File: src/rtl/pad_reader_pkg.sv
// Shared types, default 50 MHz timing constants and width helpers for the
// multi-pad shift-register controller reader.
package pad_reader_pkg;

  typedef enum logic [2:0] {
    IDLE     = 3'd0,
    LATCH    = 3'd1,
    SAMPLE   = 3'd2,
    PULSE_HI = 3'd3,
    DONE     = 3'd4
  } state_t;

  localparam int unsigned DEF_NUM_PADS     = 32'd2;
  localparam int unsigned DEF_NUM_BUTTONS  = 32'd8;
  localparam int unsigned DEF_LATCH_CYCLES = 32'd600;     // 12 us @ 50 MHz
  localparam int unsigned DEF_PULSE_CYCLES = 32'd300;     // 6 us half-period @ 50 MHz
  localparam int unsigned DEF_POLL_CYCLES  = 32'd833333;  // 60 Hz @ 50 MHz

  // Bits needed for a counter that runs 0 .. max_count-1 (never less than one bit).
  function automatic int unsigned cnt_width(input int unsigned max_count);
    if (max_count > 32'd1) begin
      return $clog2(max_count);
    end else begin
      return 32'd1;
    end
  endfunction

  // Largest of three interval lengths, used to size the shared timer.
  function automatic int unsigned max3(input int unsigned a,
                                       input int unsigned b,
                                       input int unsigned c);
    int unsigned m;
    m = (a > b) ? a : b;
    return (m > c) ? m : c;
  endfunction

endpackage

File: src/rtl/pad_sync.sv
// Parametrised-width two-flop synchroniser with synchronous active-high reset.
module pad_sync #(
  parameter int unsigned WIDTH = 32'd1
) (
  input  logic             clk,
  input  logic             rst,
  input  logic [WIDTH-1:0] raw,
  output logic [WIDTH-1:0] synced
);

  logic [WIDTH-1:0] meta_r;
  logic [WIDTH-1:0] sync_r;

  // Two register stages bring the asynchronous pad lines into the clk domain.
  always_ff @(posedge clk) begin
    if (rst) begin
      meta_r <= '0;
      sync_r <= '0;
    end else begin
      meta_r <= raw;
      sync_r <= meta_r;
    end
  end

  assign synced = sync_r;

endmodule

File: src/rtl/multi_pad_reader.sv
// Polls NUM_PADS NES/SNES-style shift-register pads sharing one latch and one
// pulse line; publishes an atomic, active-high button word once per frame.
// Optional build macro PAD_EDGE_DET_EN adds the `pressed` newly-pressed output.
module multi_pad_reader
  import pad_reader_pkg::*;
#(
  parameter int unsigned NUM_PADS     = DEF_NUM_PADS,
  parameter int unsigned NUM_BUTTONS  = DEF_NUM_BUTTONS,
  parameter int unsigned LATCH_CYCLES = DEF_LATCH_CYCLES,
  parameter int unsigned PULSE_CYCLES = DEF_PULSE_CYCLES,
  parameter int unsigned POLL_CYCLES  = DEF_POLL_CYCLES
) (
  input  logic                            clk,
  input  logic                            rst,
  input  logic                            start,
  input  logic [NUM_PADS-1:0]             pad_data,
  output logic                            pad_latch,
  output logic                            pad_pulse,
  output logic [NUM_PADS*NUM_BUTTONS-1:0] buttons,
  output logic                            frame_valid,
  output logic                            busy
`ifdef PAD_EDGE_DET_EN
  ,
  output logic [NUM_PADS*NUM_BUTTONS-1:0] pressed
`endif
);

  localparam int unsigned TMR_W = cnt_width(max3(LATCH_CYCLES, PULSE_CYCLES, POLL_CYCLES));
  localparam int unsigned IDX_W = cnt_width(NUM_BUTTONS);

  localparam logic [TMR_W-1:0] TMR_ONE    = TMR_W'(32'd1);
  localparam logic [TMR_W-1:0] LATCH_LAST = TMR_W'(LATCH_CYCLES - 32'd1);
  localparam logic [TMR_W-1:0] PULSE_LAST = TMR_W'(PULSE_CYCLES - 32'd1);
  localparam logic [TMR_W-1:0] POLL_LAST  = TMR_W'(POLL_CYCLES - 32'd1);
  localparam logic [IDX_W-1:0] IDX_ONE    = IDX_W'(32'd1);
  localparam logic [IDX_W-1:0] IDX_LAST   = IDX_W'(NUM_BUTTONS - 32'd1);

  state_t                                     state_r;
  logic [TMR_W-1:0]                           timer_r;
  logic [IDX_W-1:0]                           idx_r;
  logic [NUM_PADS-1:0][NUM_BUTTONS-1:0]       shift_r;
  logic [NUM_PADS-1:0][NUM_BUTTONS-1:0]       shift_next_s;
  logic [NUM_PADS-1:0][NUM_BUTTONS-1:0]       buttons_r;
  logic [NUM_PADS-1:0]                        sync_s;
  logic                                       pad_latch_r;
  logic                                       pad_pulse_r;
  logic                                       frame_valid_r;
  logic                                       busy_r;
  logic                                       sample_end_s;
  logic                                       frame_end_s;

  pad_sync #(
    .WIDTH (NUM_PADS)
  ) u_pad_sync (
    .clk    (clk),
    .rst    (rst),
    .raw    (pad_data),
    .synced (sync_s)
  );

  assign sample_end_s = (state_r == SAMPLE) && (timer_r == PULSE_LAST);
  assign frame_end_s  = sample_end_s && (idx_r == IDX_LAST);

  // Shift registers with the current bit of every pad merged in (pads are active-low).
  always_comb begin
    shift_next_s = shift_r;
    for (int p = 0; p < int'(NUM_PADS); p++) begin
      shift_next_s[p][idx_r] = ~sync_s[p];
    end
  end

  // Frame sequencer: shared timer, bit index, sampling and registered pad/status outputs.
  always_ff @(posedge clk) begin
    if (rst) begin
      state_r       <= IDLE;
      timer_r       <= '0;
      idx_r         <= '0;
      shift_r       <= '0;
      buttons_r     <= '0;
      pad_latch_r   <= 1'b0;
      pad_pulse_r   <= 1'b0;
      frame_valid_r <= 1'b0;
      busy_r        <= 1'b0;
    end else begin
      case (state_r)
        IDLE: begin
          if (start || (timer_r == POLL_LAST)) begin
            state_r     <= LATCH;
            timer_r     <= '0;
            pad_latch_r <= 1'b1;
            busy_r      <= 1'b1;
          end else begin
            timer_r <= timer_r + TMR_ONE;
          end
        end
        LATCH: begin
          if (timer_r == LATCH_LAST) begin
            state_r     <= SAMPLE;
            timer_r     <= '0;
            idx_r       <= '0;
            pad_latch_r <= 1'b0;
          end else begin
            timer_r <= timer_r + TMR_ONE;
          end
        end
        SAMPLE: begin
          if (sample_end_s) begin
            timer_r <= '0;
            shift_r <= shift_next_s;
            if (frame_end_s) begin
              // Publish the whole word together with the strobe seen in DONE.
              state_r       <= DONE;
              buttons_r     <= shift_next_s;
              frame_valid_r <= 1'b1;
            end else begin
              state_r     <= PULSE_HI;
              pad_pulse_r <= 1'b1;
            end
          end else begin
            timer_r <= timer_r + TMR_ONE;
          end
        end
        PULSE_HI: begin
          if (timer_r == PULSE_LAST) begin
            state_r     <= SAMPLE;
            timer_r     <= '0;
            idx_r       <= idx_r + IDX_ONE;
            pad_pulse_r <= 1'b0;
          end else begin
            timer_r <= timer_r + TMR_ONE;
          end
        end
        DONE: begin
          state_r       <= IDLE;
          timer_r       <= '0;
          frame_valid_r <= 1'b0;
          busy_r        <= 1'b0;
        end
        default: begin
          state_r       <= IDLE;
          timer_r       <= '0;
          idx_r         <= '0;
          pad_latch_r   <= 1'b0;
          pad_pulse_r   <= 1'b0;
          frame_valid_r <= 1'b0;
          busy_r        <= 1'b0;
        end
      endcase
    end
  end

  assign pad_latch   = pad_latch_r;
  assign pad_pulse   = pad_pulse_r;
  assign buttons     = buttons_r;
  assign frame_valid = frame_valid_r;
  assign busy        = busy_r;

`ifdef PAD_EDGE_DET_EN
  logic [NUM_PADS-1:0][NUM_BUTTONS-1:0] pressed_r;

  // Newly pressed buttons, presented only alongside the frame_valid strobe.
  always_ff @(posedge clk) begin
    if (rst) begin
      pressed_r <= '0;
    end else if (frame_end_s) begin
      pressed_r <= shift_next_s & ~buttons_r;
    end else begin
      pressed_r <= '0;
    end
  end

  assign pressed = pressed_r;
`endif

endmodule

File: config.mk
export PLATFORM = asap7
export DESIGN_NAME = multi_pad_reader
export DESIGN_NICKNAME = d
export VERILOG_FILES = /design/src/rtl/pad_reader_pkg.sv /design/src/rtl/pad_sync.sv /design/src/rtl/multi_pad_reader.sv
export SDC_FILE = /design/constraint.sdc
export NUM_CORES = 1
export LEC_CHECK = 0
export ABC_AREA = 0
export BUFFER_PORTS_ARGS = -buffer_cell BUFx4_ASAP7_75t_R
export CORE_MARGIN = 2
export CORE_UTILIZATION = 45
export CORNER = BC
export DETAILED_ROUTE_END_ITERATION = 6
export GPL_TIMING_DRIVEN = 0
export SLEW_MARGIN = 10
export SYNTH_ARGS = -nofsm -noshare
export SYNTH_HDL_FRONTEND = slang
export SYNTH_SLANG_ARGS = --single-unit
File: constraint.sdc
# times in ps, capacitances in fF
create_clock -name clk -period 730 [get_ports clk]
set_input_delay 182.5 -clock clk [delete_from_list [all_inputs] [get_ports clk]]
set_output_delay 182.5 -clock clk [all_outputs]
set_load 1 [all_outputs]
Yosys cells after proc, flatten, opt, wreduce, memory -nomap -nowiden
Index checks and enable logic that the tools add are counted.
W data, S select, Z words.

cells by class
  add/sub/neg operators = 2
  order comparisons = 2
  eq/ne operators = 14
  multiplexer cells = 29
  bitwise operators = 7
  reduce and logical (&&, ||, !) cells = 18

operator list
  operator                 count
  $mux W20                 4
  $pmux W20 S4             1
  $mux W3                  7
  $add A20 B1 Y20 const B  1
  $eq A20 B10 Y1 const B   1
  $eq A20 B20 Y1 const B   1
  $eq A20 B9 Y1 const B    1
  $bwmux W8                2
  $reduce_or A3 Y1         5
  $ne A2 B2 Y1 const B     6
  $pmux W3 S4              1
  $reduce_and A3 Y1        4
  $pmux W3 S3              1
  $mux W1                  8
  $reduce_and A4 Y1        2
  $not A1 Y1               7
  $eq A3 B2 Y1 const B     2
  $eq A3 B3 Y1 const B     2
  $pmux W1 S3              2
  $lt A3 B4 Y1 const B     1
  $pmux W1 S2              2
  $reduce_and A2 Y1        2
  $add A3 B1 Y3 const B    1
  $demux W1 S3             1
  other kinds (5)          7

word-level totals
  register bits = 66
  output and inout bits = 20
  logic and storage cells = 85

Logic depth before layout (Yosys ltp)
Gate-level depths: netlist of the first run.

  depth after elaboration = 6
  depth in mapped cells = 8
  mapped depth without buffers = 6

By module
From an unflattened synthesis of the first run, not the netlist that was laid out.

second synthesis, totals
  cell total of the unflattened synthesis = 351
  area, all modules = 45.052 sq um

by module, submodules not included
  module            instances  cells each  area an instance (sq um)
  multi_pad_reader  1          340         43.273
  pad_sync          1          11          1.779

Least setup slack after synthesis of the first run
OpenSTA, ideal clock, no wires.

  path kind = in2reg
  from = input port start
  to = register timer_r[15]
  setup time = 15.3 ps
  arrival time = 298.4 ps
  data required time = 714.7 ps
  path slack = 416.3 ps
  stages on the path = 6
  path buffers = 1
  cells stage by stage = OR3x1 AO31x2 OA211x2 NOR2x1 BUFx2 AND3x1

on the way
  longest elaborated chain between the ends = 3

ends and longest elaborated chain
  element               RTL line                 text
  from (decl)           multi_pad_reader.sv:15   input logic start,
  $logic_or A1 B1 Y1    multi_pad_reader.sv:87   if (start || (timer_r == POLL_LAST)) begin
  $mux W20              multi_pad_reader.sv:87
  $pmux W20 S4          multi_pad_reader.sv:85   case (state_r)
  to (signal assigned)  multi_pad_reader.sv:93   timer_r <= timer_r + TMR_ONE;
  to (signal assigned)  multi_pad_reader.sv:103  timer_r <= timer_r + TMR_ONE;
  to (signal assigned)  multi_pad_reader.sv:120  timer_r <= timer_r + TMR_ONE;
  to (decl)             multi_pad_reader.sv:39   logic [TMR_W-1:0] timer_r;

No other way between the ends.
A chain may end at the register's enable or synchronous reset.

Worst setup path in the final report of the first run
  from = register pad_latch_r (netlist: pad_latch)
  to = output port pad_latch

RTL lines
  element                 RTL line                 text
  from (decl)             multi_pad_reader.sv:45   logic pad_latch_r;
  from (signal assigned)  multi_pad_reader.sv:80   pad_latch_r <= 1'b0;
  from (signal assigned)  multi_pad_reader.sv:90   pad_latch_r <= 1'b1;
  from (signal assigned)  multi_pad_reader.sv:101  pad_latch_r <= 1'b0;
  to (decl)               multi_pad_reader.sv:17   output logic pad_latch,

No word-level cell between the ends.

==> impl_results.rst, run 1 <==
.. list-table::
   :header-rows: 1

   * - Metric
     - Value
   * - Worst Hold Endpoint
     - u_pad_sync.synced[1]$_SDFF_PP0_
   * - Fin nets
     - 381
   * - Total I/O pin count
     - 25
   * - Worst hold slack
     - 33.7 ps
   * - Max_slew headroom
     - 79.9%
   * - CTS H-tree lvls
     - 3
   * - First-iteration detailed-routing DRC count
     - 119
   * - Max Root-Sink Buffers
     - 2
   * - Global route overflow
     - 0
   * - Post-Route WL
     - 809 µm
   * - Top flip-flop cell by instance count after synthesis
     - DFFHQNx1_ASAP7_75t_R
   * - Data required time of the critical path
     - 548 ps
   * - Mapped Avg Cell Area
     - 0.129 µm²
   * - Overall via count from detail_route
     - 2956
   * - Fill cell count
     - 516
   * - Die Ht
     - 13.9 µm
   * - Compound-gate portion of the synthesized area
     - 16.0%
   * - Synthesis Warnings
     - 1
   * - Largest delay contributor family on the critical path
     - flip-flops
   * - Buffers on Ports
     - 23
   * - TNS Setup
     - 0 ps
   * - Area Overhead vs Synth
     - 13.8%
   * - Post-synthesis cell count
     - 342
   * - Power density normalized to cell area
     - 6260 nW/µm²
   * - Number of pins with negative max-slew slack in the final report
     - 0
   * - # Post-CTS Setup Buffers
     - 0
   * - Global-route wire length before repair
     - 1.34 mm
   * - Setup repair after global routing missed its margin
     - false
   * - Total core area
     - 95.5 µm²
   * - Top achievable clock speed
     - 3320 MHz
   * - Actual transition at the worst max-transition pin
     - 64.4 ps
   * - Flip-flop and latch count after synthesis
     - 64
   * - Setup Skew
     - 4.68 ps
   * - Hold depth
     - 1
   * - Arrival time at the worst endpoint
     - 119 ps
   * - Die outline area
     - 193 µm²
   * - Source-to-sink clock delay at the later pin of the worst-skew pair
     - 46 ps
   * - Clock period minus final worst setup slack
     - 301 ps
   * - Via count of the first global-routing pass
     - 2760
   * - RD Place Congestion
     - 0.545
   * - Largest net degree at the start of global routing
     - 11
   * - Initial DRT Pass Iterations
     - 3
   * - HPWL after detailed placement
     - 587 µm
   * - Largest family of logic cells by synthesized area
     - simple AND/OR/NAND/NOR gates
   * - Ys async rst share
     - 0%
   * - Cell Area, Synth
     - 44.2 µm²
   * - Clock-pin transition on the worst setup and hold timing paths
     - 24 ps
   * - Worst voltage drop across the vdd grid
     - 1.83 mV
   * - Count of cells along the worst register-to-register path
     - 7
   * - Number of buffer and inverter instances along the worst setup path
     - 2
   * - CTS tree
     - done
   * - Root buffer cell
     - BUFx2_ASAP7_75t_R
   * - Placed cell count
     - 437
   * - Startpoint of the worst hold path
     - u_pad_sync.meta_r[1]$_SDFF_PP0_
   * - Critical setup path kind
     - flop to primary output
   * - CP max FO
     - 3
   * - Final count of negative-setup-slack endpoints
     - 0
   * - Highest cell delay on the worst timing path
     - 48 ps
   * - Site Rows
     - 36
   * - Width of the chip
     - 13.9 µm
   * - Endpoint of the worst register-to-register path
     - shift_r[14]$_SDFFE_PP0P_
   * - Routed wire per std cell
     - 1.79 µm
   * - Worst Hold Class
     - flop to flop
   * - Count of max-cap constraint violations
     - 0
   * - All-Layer GR Usage
     - 5.24%
   * - Number of hold violations in the final report
     - 0
   * - Area share of and/or/nand/nor cells after synthesis
     - 33.0%
   * - Xor and xnor area share after synthesis
     - 1.49%
   * - Status
     - complete, no violations
   * - Remaining number of nets flagged by the antenna check after routing
     - 0
   * - Proportion of layout cells with a drive suffix above 1
     - 31.6%
   * - DRC violation count after routing
     - 0
   * - Cell with the biggest individual delay on the critical path
     - DFFHQNx1_ASAP7_75t_R
   * - Post-synthesis cell type count
     - 29
   * - FF-to-FF Start
     - timer_r[12]$_SDFF_PP0_
   * - Clock buffer count from CTS
     - 9
   * - Kind of launch point of the worst setup path
     - flop
   * - Share of synthesized area occupied by flip-flops and latches
     - 42.2%
   * - Antenna cells
     - 0
   * - Post-route fraction of the period consumed by the critical path
     - 41.3%
   * - Sink count of the clock tree
     - 64
   * - Number of resized instances in the post-cts repair step
     - 0
   * - Syn Nets
     - 347
   * - Register-to-Register Setup Slack
     - 475 ps
   * - Non-filler cells, final
     - 452
   * - Hold_buf cts
     - 0
   * - Ratio of routed vias to standard cells
     - 6.54
   * - Starting density of the core
     - 46.2%
   * - Kind of end point of the critical path
     - primary output
   * - Leakage power
     - 31.7 nW
   * - Cell-by-cell trace of the critical path
     - INVx1, BUFx4
   * - Adder-cell area share of the yosys netlist
     - 0%
## cells by family after synthesis
group | after synthesis
simple gates | 158
xor+xnor | 4
flops | 64
buf+inv | 58
compound gates | 58
## sequential cells by signal, summed over array words and instances, names as in the netlist
name / cells
timer_r: 20
buttons: 16
shift_r: 14
idx_r: 3
state_r: 3
u_pad_sync.meta_r: 2
u_pad_sync.synced: 2
busy: 1
frame_valid: 1
pad_latch: 1
pad_pulse: 1
## Yosys cell counts, types with 2 or more instances
cell type | number | area share, %
DFFHQNx1_ASAP7_75t_R | 64 | 42
INVx1_ASAP7_75t_R | 38 | 3.8
AND3x1_ASAP7_75t_R | 37 | 7.3
NOR2x1_ASAP7_75t_R | 25 | 5.0
NAND2x1_ASAP7_75t_R | 23 | 4.6
BUFx2_ASAP7_75t_R | 18 | 3.0
OA21x2_ASAP7_75t_R | 18 | 4.2
AND4x1_ASAP7_75t_R | 17 | 3.9
AND2x2_ASAP7_75t_R | 16 | 3.2
OR3x1_ASAP7_75t_R | 15 | 3.0
OA211x2_ASAP7_75t_R | 13 | 3.4
AOI211x1_ASAP7_75t_R | 8 | 3.2
OR2x2_ASAP7_75t_R | 8 | 1.6
AND5x1_ASAP7_75t_R | 7 | 1.8
AO21x1_ASAP7_75t_R | 5 | 0.99
AOI21x1_ASAP7_75t_R | 5 | 1.3
OAI21x1_ASAP7_75t_R | 4 | 1.1
OR5x1_ASAP7_75t_R | 4 | 1.1
OR4x1_ASAP7_75t_R | 3 | 0.69
XOR2x2_ASAP7_75t_R | 3 | 1.1
AO31x2_ASAP7_75t_R | 2 | 1.1
AO32x1_ASAP7_75t_R | 2 | 0.53
## worst reg2reg max path, delay by kind of cell (launching register included)
family / cells / stage delay (ps)
AND/OR/NAND/NOR: 4 / 118
AO/OA/AOI/OAI: 1 / 15
buffers and inverters: 2 / 58
flip-flops: 1 / 55
## power breakdown
group | leakage (nW) | internal [W] | switching (W)
registers | 10.5 | 0.000142 | 0.00000671
clock network | 1.30 | 0.0000511 | 0.0000478
logic | 19.9 | 0.0000339 | 0.0000330
## stage by stage
stage / area, µm² / total power [W] / setup WS (ps) / util (%)
floorplan: 44.2 / 0.000210 / 416 / -
global placement: 48.6 / 0.000221 / 388 / 50.9
detailed placement: 48.6 / 0.000222 / 387 / 50.9
CTS: 50.3 / 0.000316 / 426 / 52.6
global route: 50.3 / 0.000325 / 421 / 52.6
finish: 50.3 / 0.000315 / 429 / 52.6
## per-layer routing
metal	routed length, µm	global-route usage (%)	vias up
M1	-	-	1250
M2	390	13.1	1606
M3	356	9.29	84
M4	46	1.71	16
M5	16	1.56	0
M6	0	0	0
M7	0	0	-
## worst max path at each step
stage	startpoint	end	slack [ps]	depth (start not counted)
after floorplan	start	timer_r[15]$_SDFF_PP0_	416	6
after global placement	start	timer_r[15]$_SDFF_PP0_	388	7
after detailed placement	start	timer_r[13]$_SDFF_PP0_	387	7
after CTS	pad_latch$_SDFFE_PP0P_	pad_latch	426	2
after global routing	pad_latch$_SDFFE_PP0P_	pad_latch	421	2
final	pad_latch$_SDFFE_PP0P_	pad_latch	429	2
## placed cells by master, fill, tap and decap left out, drive strengths merged
cell type / Yosys / routed
DFFHQN: 64 / 64
BUF: 20 / 57
INV: 38 / 39
AND3: 37 / 37
NOR2: 25 / 25
NAND2: 23 / 23
OA21: 18 / 18
AND4: 17 / 17
AND2: 17 / 17
OR3: 16 / 16
OA211: 13 / 13
OR2: 8 / 8
AOI211: 8 / 8
AND5: 7 / 7
AOI21: 5 / 5
AO21: 5 / 5
OR5: 4 / 4
OAI21: 4 / 4
OR4: 3 / 3
XOR2: 3 / 3
AO31: 2 / 2
AO32: 2 / 2
NOR3: 1 / 1
XNOR2: 1 / 1
AO22: 1 / 1
## area by class of cell
cell class                 instances  area, µm²  area share, %
tap                               72       2.10           4.18
multi-input combinational        220       22.3           44.4
clock buffer                      14       1.59           3.16
inverter                          38       1.66           3.31
sequential                        64       18.7           37.1
buffer                            20       1.55           3.07
clock inverter                     1     0.0729          0.145
timing repair buffer              23       2.35           4.67
(Power assumes the default switching activity.)
==> run 2, diff against run 1 <==
--- a/config.mk
+++ b/config.mk
@@ -12,6 +12,7 @@
 export CORNER = BC
 export DETAILED_ROUTE_END_ITERATION = 6
 export GPL_TIMING_DRIVEN = 0
+export PLACE_DENSITY = 0.67
 export SLEW_MARGIN = 10
 export SYNTH_ARGS = -nofsm -noshare
 export SYNTH_HDL_FRONTEND = slang
==> constraint.sdc (replaced) <==
# times in ps, capacitances in fF
create_clock -name clk -period 250 [get_ports clk]
set_input_delay 62.5 -clock clk [delete_from_list [all_inputs] [get_ports clk]]
set_output_delay 62.5 -clock clk [all_outputs]
set_load 1 [all_outputs]
==> run 2 against run 1 <==
  * Global-route usage is 0.11 points lower
  * Cell count grew 2.9%
  * Combinational power increased to 3.3 times the previous value
  * First-iteration DRC count decreased by 33%
  * Critical path depth grew 5
  * Total power rose to 3.1 times the previous value
  * Die area unchanged
  * Largest cell class unchanged
  * Clock-buffer cell count unchanged
  * Sequential power rose to 2.9 times the previous value
==> impl_results.rst, run 2 (synthesis gave the netlist of run 1 again) <==
.. list-table::
   :header-rows: 1

   * - Metric
     - Value
   * - Status
     - complete, no violations
   * - Number of pins with negative max-slew slack in the final report
     - 0 (unchanged)
   * - Post-route fraction of the period consumed by the critical path
     - 97.9%
   * - Total core area
     - 95.5 µm² (unchanged)
   * - Post-Route WL
     - 798 µm (-1.4%)
   * - Source-to-sink clock delay at the later pin of the worst-skew pair
     - 47 ps (about the same)
   * - Starting density of the core
     - 46.2% (unchanged)
   * - Total I/O pin count
     - 25 (unchanged)
   * - Critical setup path kind
     - flop to flop
   * - Kind of launch point of the worst setup path
     - flop
   * - Part of the power in registers
     - 44.5% (-2.9 points)
   * - Final count of negative-setup-slack endpoints
     - 0 (unchanged)
   * - Top achievable clock speed
     - 4090 MHz
   * - Number of flip-flops in the largest register
     - 20 (unchanged)
   * - Power density normalized to cell area
     - 18800 nW/µm² (+200%)
   * - Clock period minus final worst setup slack
     - 245 ps
   * - Proportion of layout cells with a drive suffix above 1
     - 35.6% (+4.0 points)
   * - Leakage power
     - 34.1 nW (+7.4%)
   * - Actual transition at the worst max-transition pin
     - 59.8 ps (-4.53 ps)
   * - End-of-flow core utilization
     - 54.2% (+1.5 points)
   * - CTS H-tree lvls
     - 3 (unchanged)
   * - Fin nets
     - 393 (+3.1%)
   * - Area Overhead vs Synth
     - 17.1%
   * - CP max FO
     - 8 (+5)
   * - Power, Total
     - 0.000974 W (+210%)
   * - Width of the chip
     - 13.9 µm (unchanged)
   * - CTS tree
     - done
   * - Number of hold violations in the final report
     - 0 (unchanged)
   * - Largest net degree at the start of global routing
     - 12 (+1)
   * - Max_slew headroom
     - 81.3% (+1.4 points)
   * - Max Root-Sink Buffers
     - 2 (unchanged)
   * - Largest reg by FF count
     - timer_r
   * - Worst voltage drop across the vdd grid
     - 5.22 mV (+190%)
   * - M3 wirelength from detailed routing
     - 413 µm (+16%)
   * - M4 wirelength from detailed routing
     - 45 µm (-2.2%)
   * - Clock buffer count from CTS
     - 9 (unchanged)
   * - Buffers on Ports
     - 23 (unchanged)
   * - Via count of the first global-routing pass
     - 2931 (+6.2%)
   * - RD Place Congestion
     - 0.570 (+4.6%)
   * - Clock-pin transition on the worst setup and hold timing paths
     - 28 ps (+4 ps)
   * - Kind of end point of the critical path
     - flop
   * - Instance area at placement
     - 48.6 µm² (unchanged)
   * - Setup Skew
     - 5.21 ps (+0.527 ps)
   * - Routed wire per std cell
     - 1.72 µm (-4.1%)
   * - Ratio of routed vias to standard cells
     - 6.48 (-0.89%)
   * - HPWL after detailed placement
     - 591 µm (+0.72%)
   * - Sw frac
     - 27.4% (-0.35 points)
   * - Site Rows
     - 36 (unchanged)
   * - Most used cells in the layout excluding fill and tap cells
     - DFFHQNx1_ASAP7_75t_R, INVx1_ASAP7_75t_R, AND3x1_ASAP7_75t_R
   * - Initial DRT Pass Iterations
     - 3 (unchanged)
   * - P_int
     - 0.000707 W (+210%)
   * - FF+latch area
     - 18.7 µm² (+0.47%)
   * - Remaining number of nets flagged by the antenna check after routing
     - 0 (unchanged)
   * - Global-route wire length before repair
     - 1.34 mm (-0.15%)
   * - DRC violation count after routing
     - 0 (unchanged)
   * - Fill cell count
     - 527 (+2.1%)
   * - First-iteration detailed-routing DRC count
     - 80 (-33%)
   * - Net Sw Power
     - 0.000267 W (+210%)
   * - TNS Setup
     - 0 ps (unchanged)
   * - Clock group share of total power
     - 33.1% (+1.7 points)
   * - Root buffer cell
     - BUFx2_ASAP7_75t_R
   * - Global route overflow
     - 0 (unchanged)
   * - Data required time of the critical path
     - 288 ps (-259 ps)
   * - Count of max-cap constraint violations
     - 0 (unchanged)
   * - Worst Hold Class
     - input port to flop
   * - Leading cell type in the layout, fill and taps excluded
     - DFFHQNx1_ASAP7_75t_R
   * - Relative contribution of combinational cells to total power
     - 22.4% (+1.2 points)
   * - Sink count of the clock tree
     - 64 (unchanged)
   * - Arrival time at the worst endpoint
     - 283 ps (+164 ps)
   * - Overall via count from detail_route
     - 3014 (+2.0%)
   * - Die Ht
     - 13.9 µm (unchanged)
   * - Multi-input logic area
     - 22.3 µm² (about the same)
   * - Antenna cells
     - 0 (unchanged)
   * - All-Layer GR Usage
     - 5.12% (-0.11 points)
   * - Die outline area
     - 193 µm² (unchanged)
   * - Final Instance Area
     - 51.7 µm² (+2.9%)
   * - DRT M2 WL
     - 324 µm (-17%)
run 2: cell count changes in the layout (fill, tap and decap cells not counted):
cell / previous run / this run
DFFHQNx1_ASAP7_75t_R: 64 / 58
AND4x1_ASAP7_75t_R: 17 / 16
AND4x2_ASAP7_75t_R: 0 / 1
BUFx3_ASAP7_75t_R: 1 / 15
BUFx2_ASAP7_75t_R: 29 / 26
DFFHQNx2_ASAP7_75t_R: 0 / 6
BUFx12_ASAP7_75t_R: 1 / 2
INVx5_ASAP7_75t_R: 0 / 1
run 2: worst paths after layout:
check	start	endpoint	slack (ps)	cells past startpoint
setup / recovery	timer_r[0]$_SDFF_PP0_	timer_r[19]$_SDFF_PP0_	5	7
hold reg to reg	u_pad_sync.meta_r[0]$_SDFF_PP0_	u_pad_sync.synced[0]$_SDFF_PP0_	33	1
setup reg to reg	timer_r[0]$_SDFF_PP0_	timer_r[19]$_SDFF_PP0_	5	7
hold / removal	pad_data[1]	u_pad_sync.meta_r[1]$_SDFF_PP0_	31	2
run 2: repair_timing:
action / CTS / global route
gates cloned: 0 / 0
pin swaps: 0 / 1
hold buffers: 0 / 0
endpoints found under the hold margin: 0 / 0
endpoints found under the setup margin: 5 / 24
gates resized for setup: 2 / 7
setup buffers: 5 / 7
run 2: per-stage QoR:
stage | instances | setup slack, ps | hold slack (ps)
finish | 465 | 5.25 | 31.5
floorplan | 342 | 6.53 | 32.8
global placement | 437 | -3.84 | 33.0
CTS | 458 | 0.746 | 30.8
detailed placement | 437 | -4.56 | 33.4
global route | 465 | -0.0818 | 29.6
run 2: critical path, cell delays in order, from the launching register on:
cell,delay [ps]
DFFHQNx2_ASAP7_75t_R,51
OR5x1_ASAP7_75t_R,32
BUFx6f_ASAP7_75t_R,17
OR3x2_ASAP7_75t_R,29
OR5x1_ASAP7_75t_R,41
OR4x1_ASAP7_75t_R,36
XNOR2x1_ASAP7_75t_R,12
AND2x4_ASAP7_75t_R,15
run 2: cell type report:
type	count	share of cell area (%)
clock buffer	14	3.38
sequential	64	36.2
multi-input combinational	220	43.2
timing repair buffer	35	6.57
inverter	38	3.21
tap	72	4.06
clock inverter	2	0.338
buffer	20	3.04
run 2: layer usage:
layer	track usage (%)	up-vias	share of wire, %
M1	-	1275	-
M2	11.3	1597	41
M7	0	-	0
M3	10.7	118	52
M6	0	0	0
M5	1.48	0	1.9
M4	1.32	24	5.6
run 2: power by group through the flow:
stage	clock, W	combinational [W]	sequential, W
2_1_floorplan	0	0.000165	0.000450
6_report	0.000323	0.000218	0.000433
4_1_cts	0.000324	0.000207	0.000433
3_5_place_dp	0	0.000194	0.000452
5_1_grt	0.000335	0.000227	0.000434
3_3_place_gp	0	0.000194	0.000452
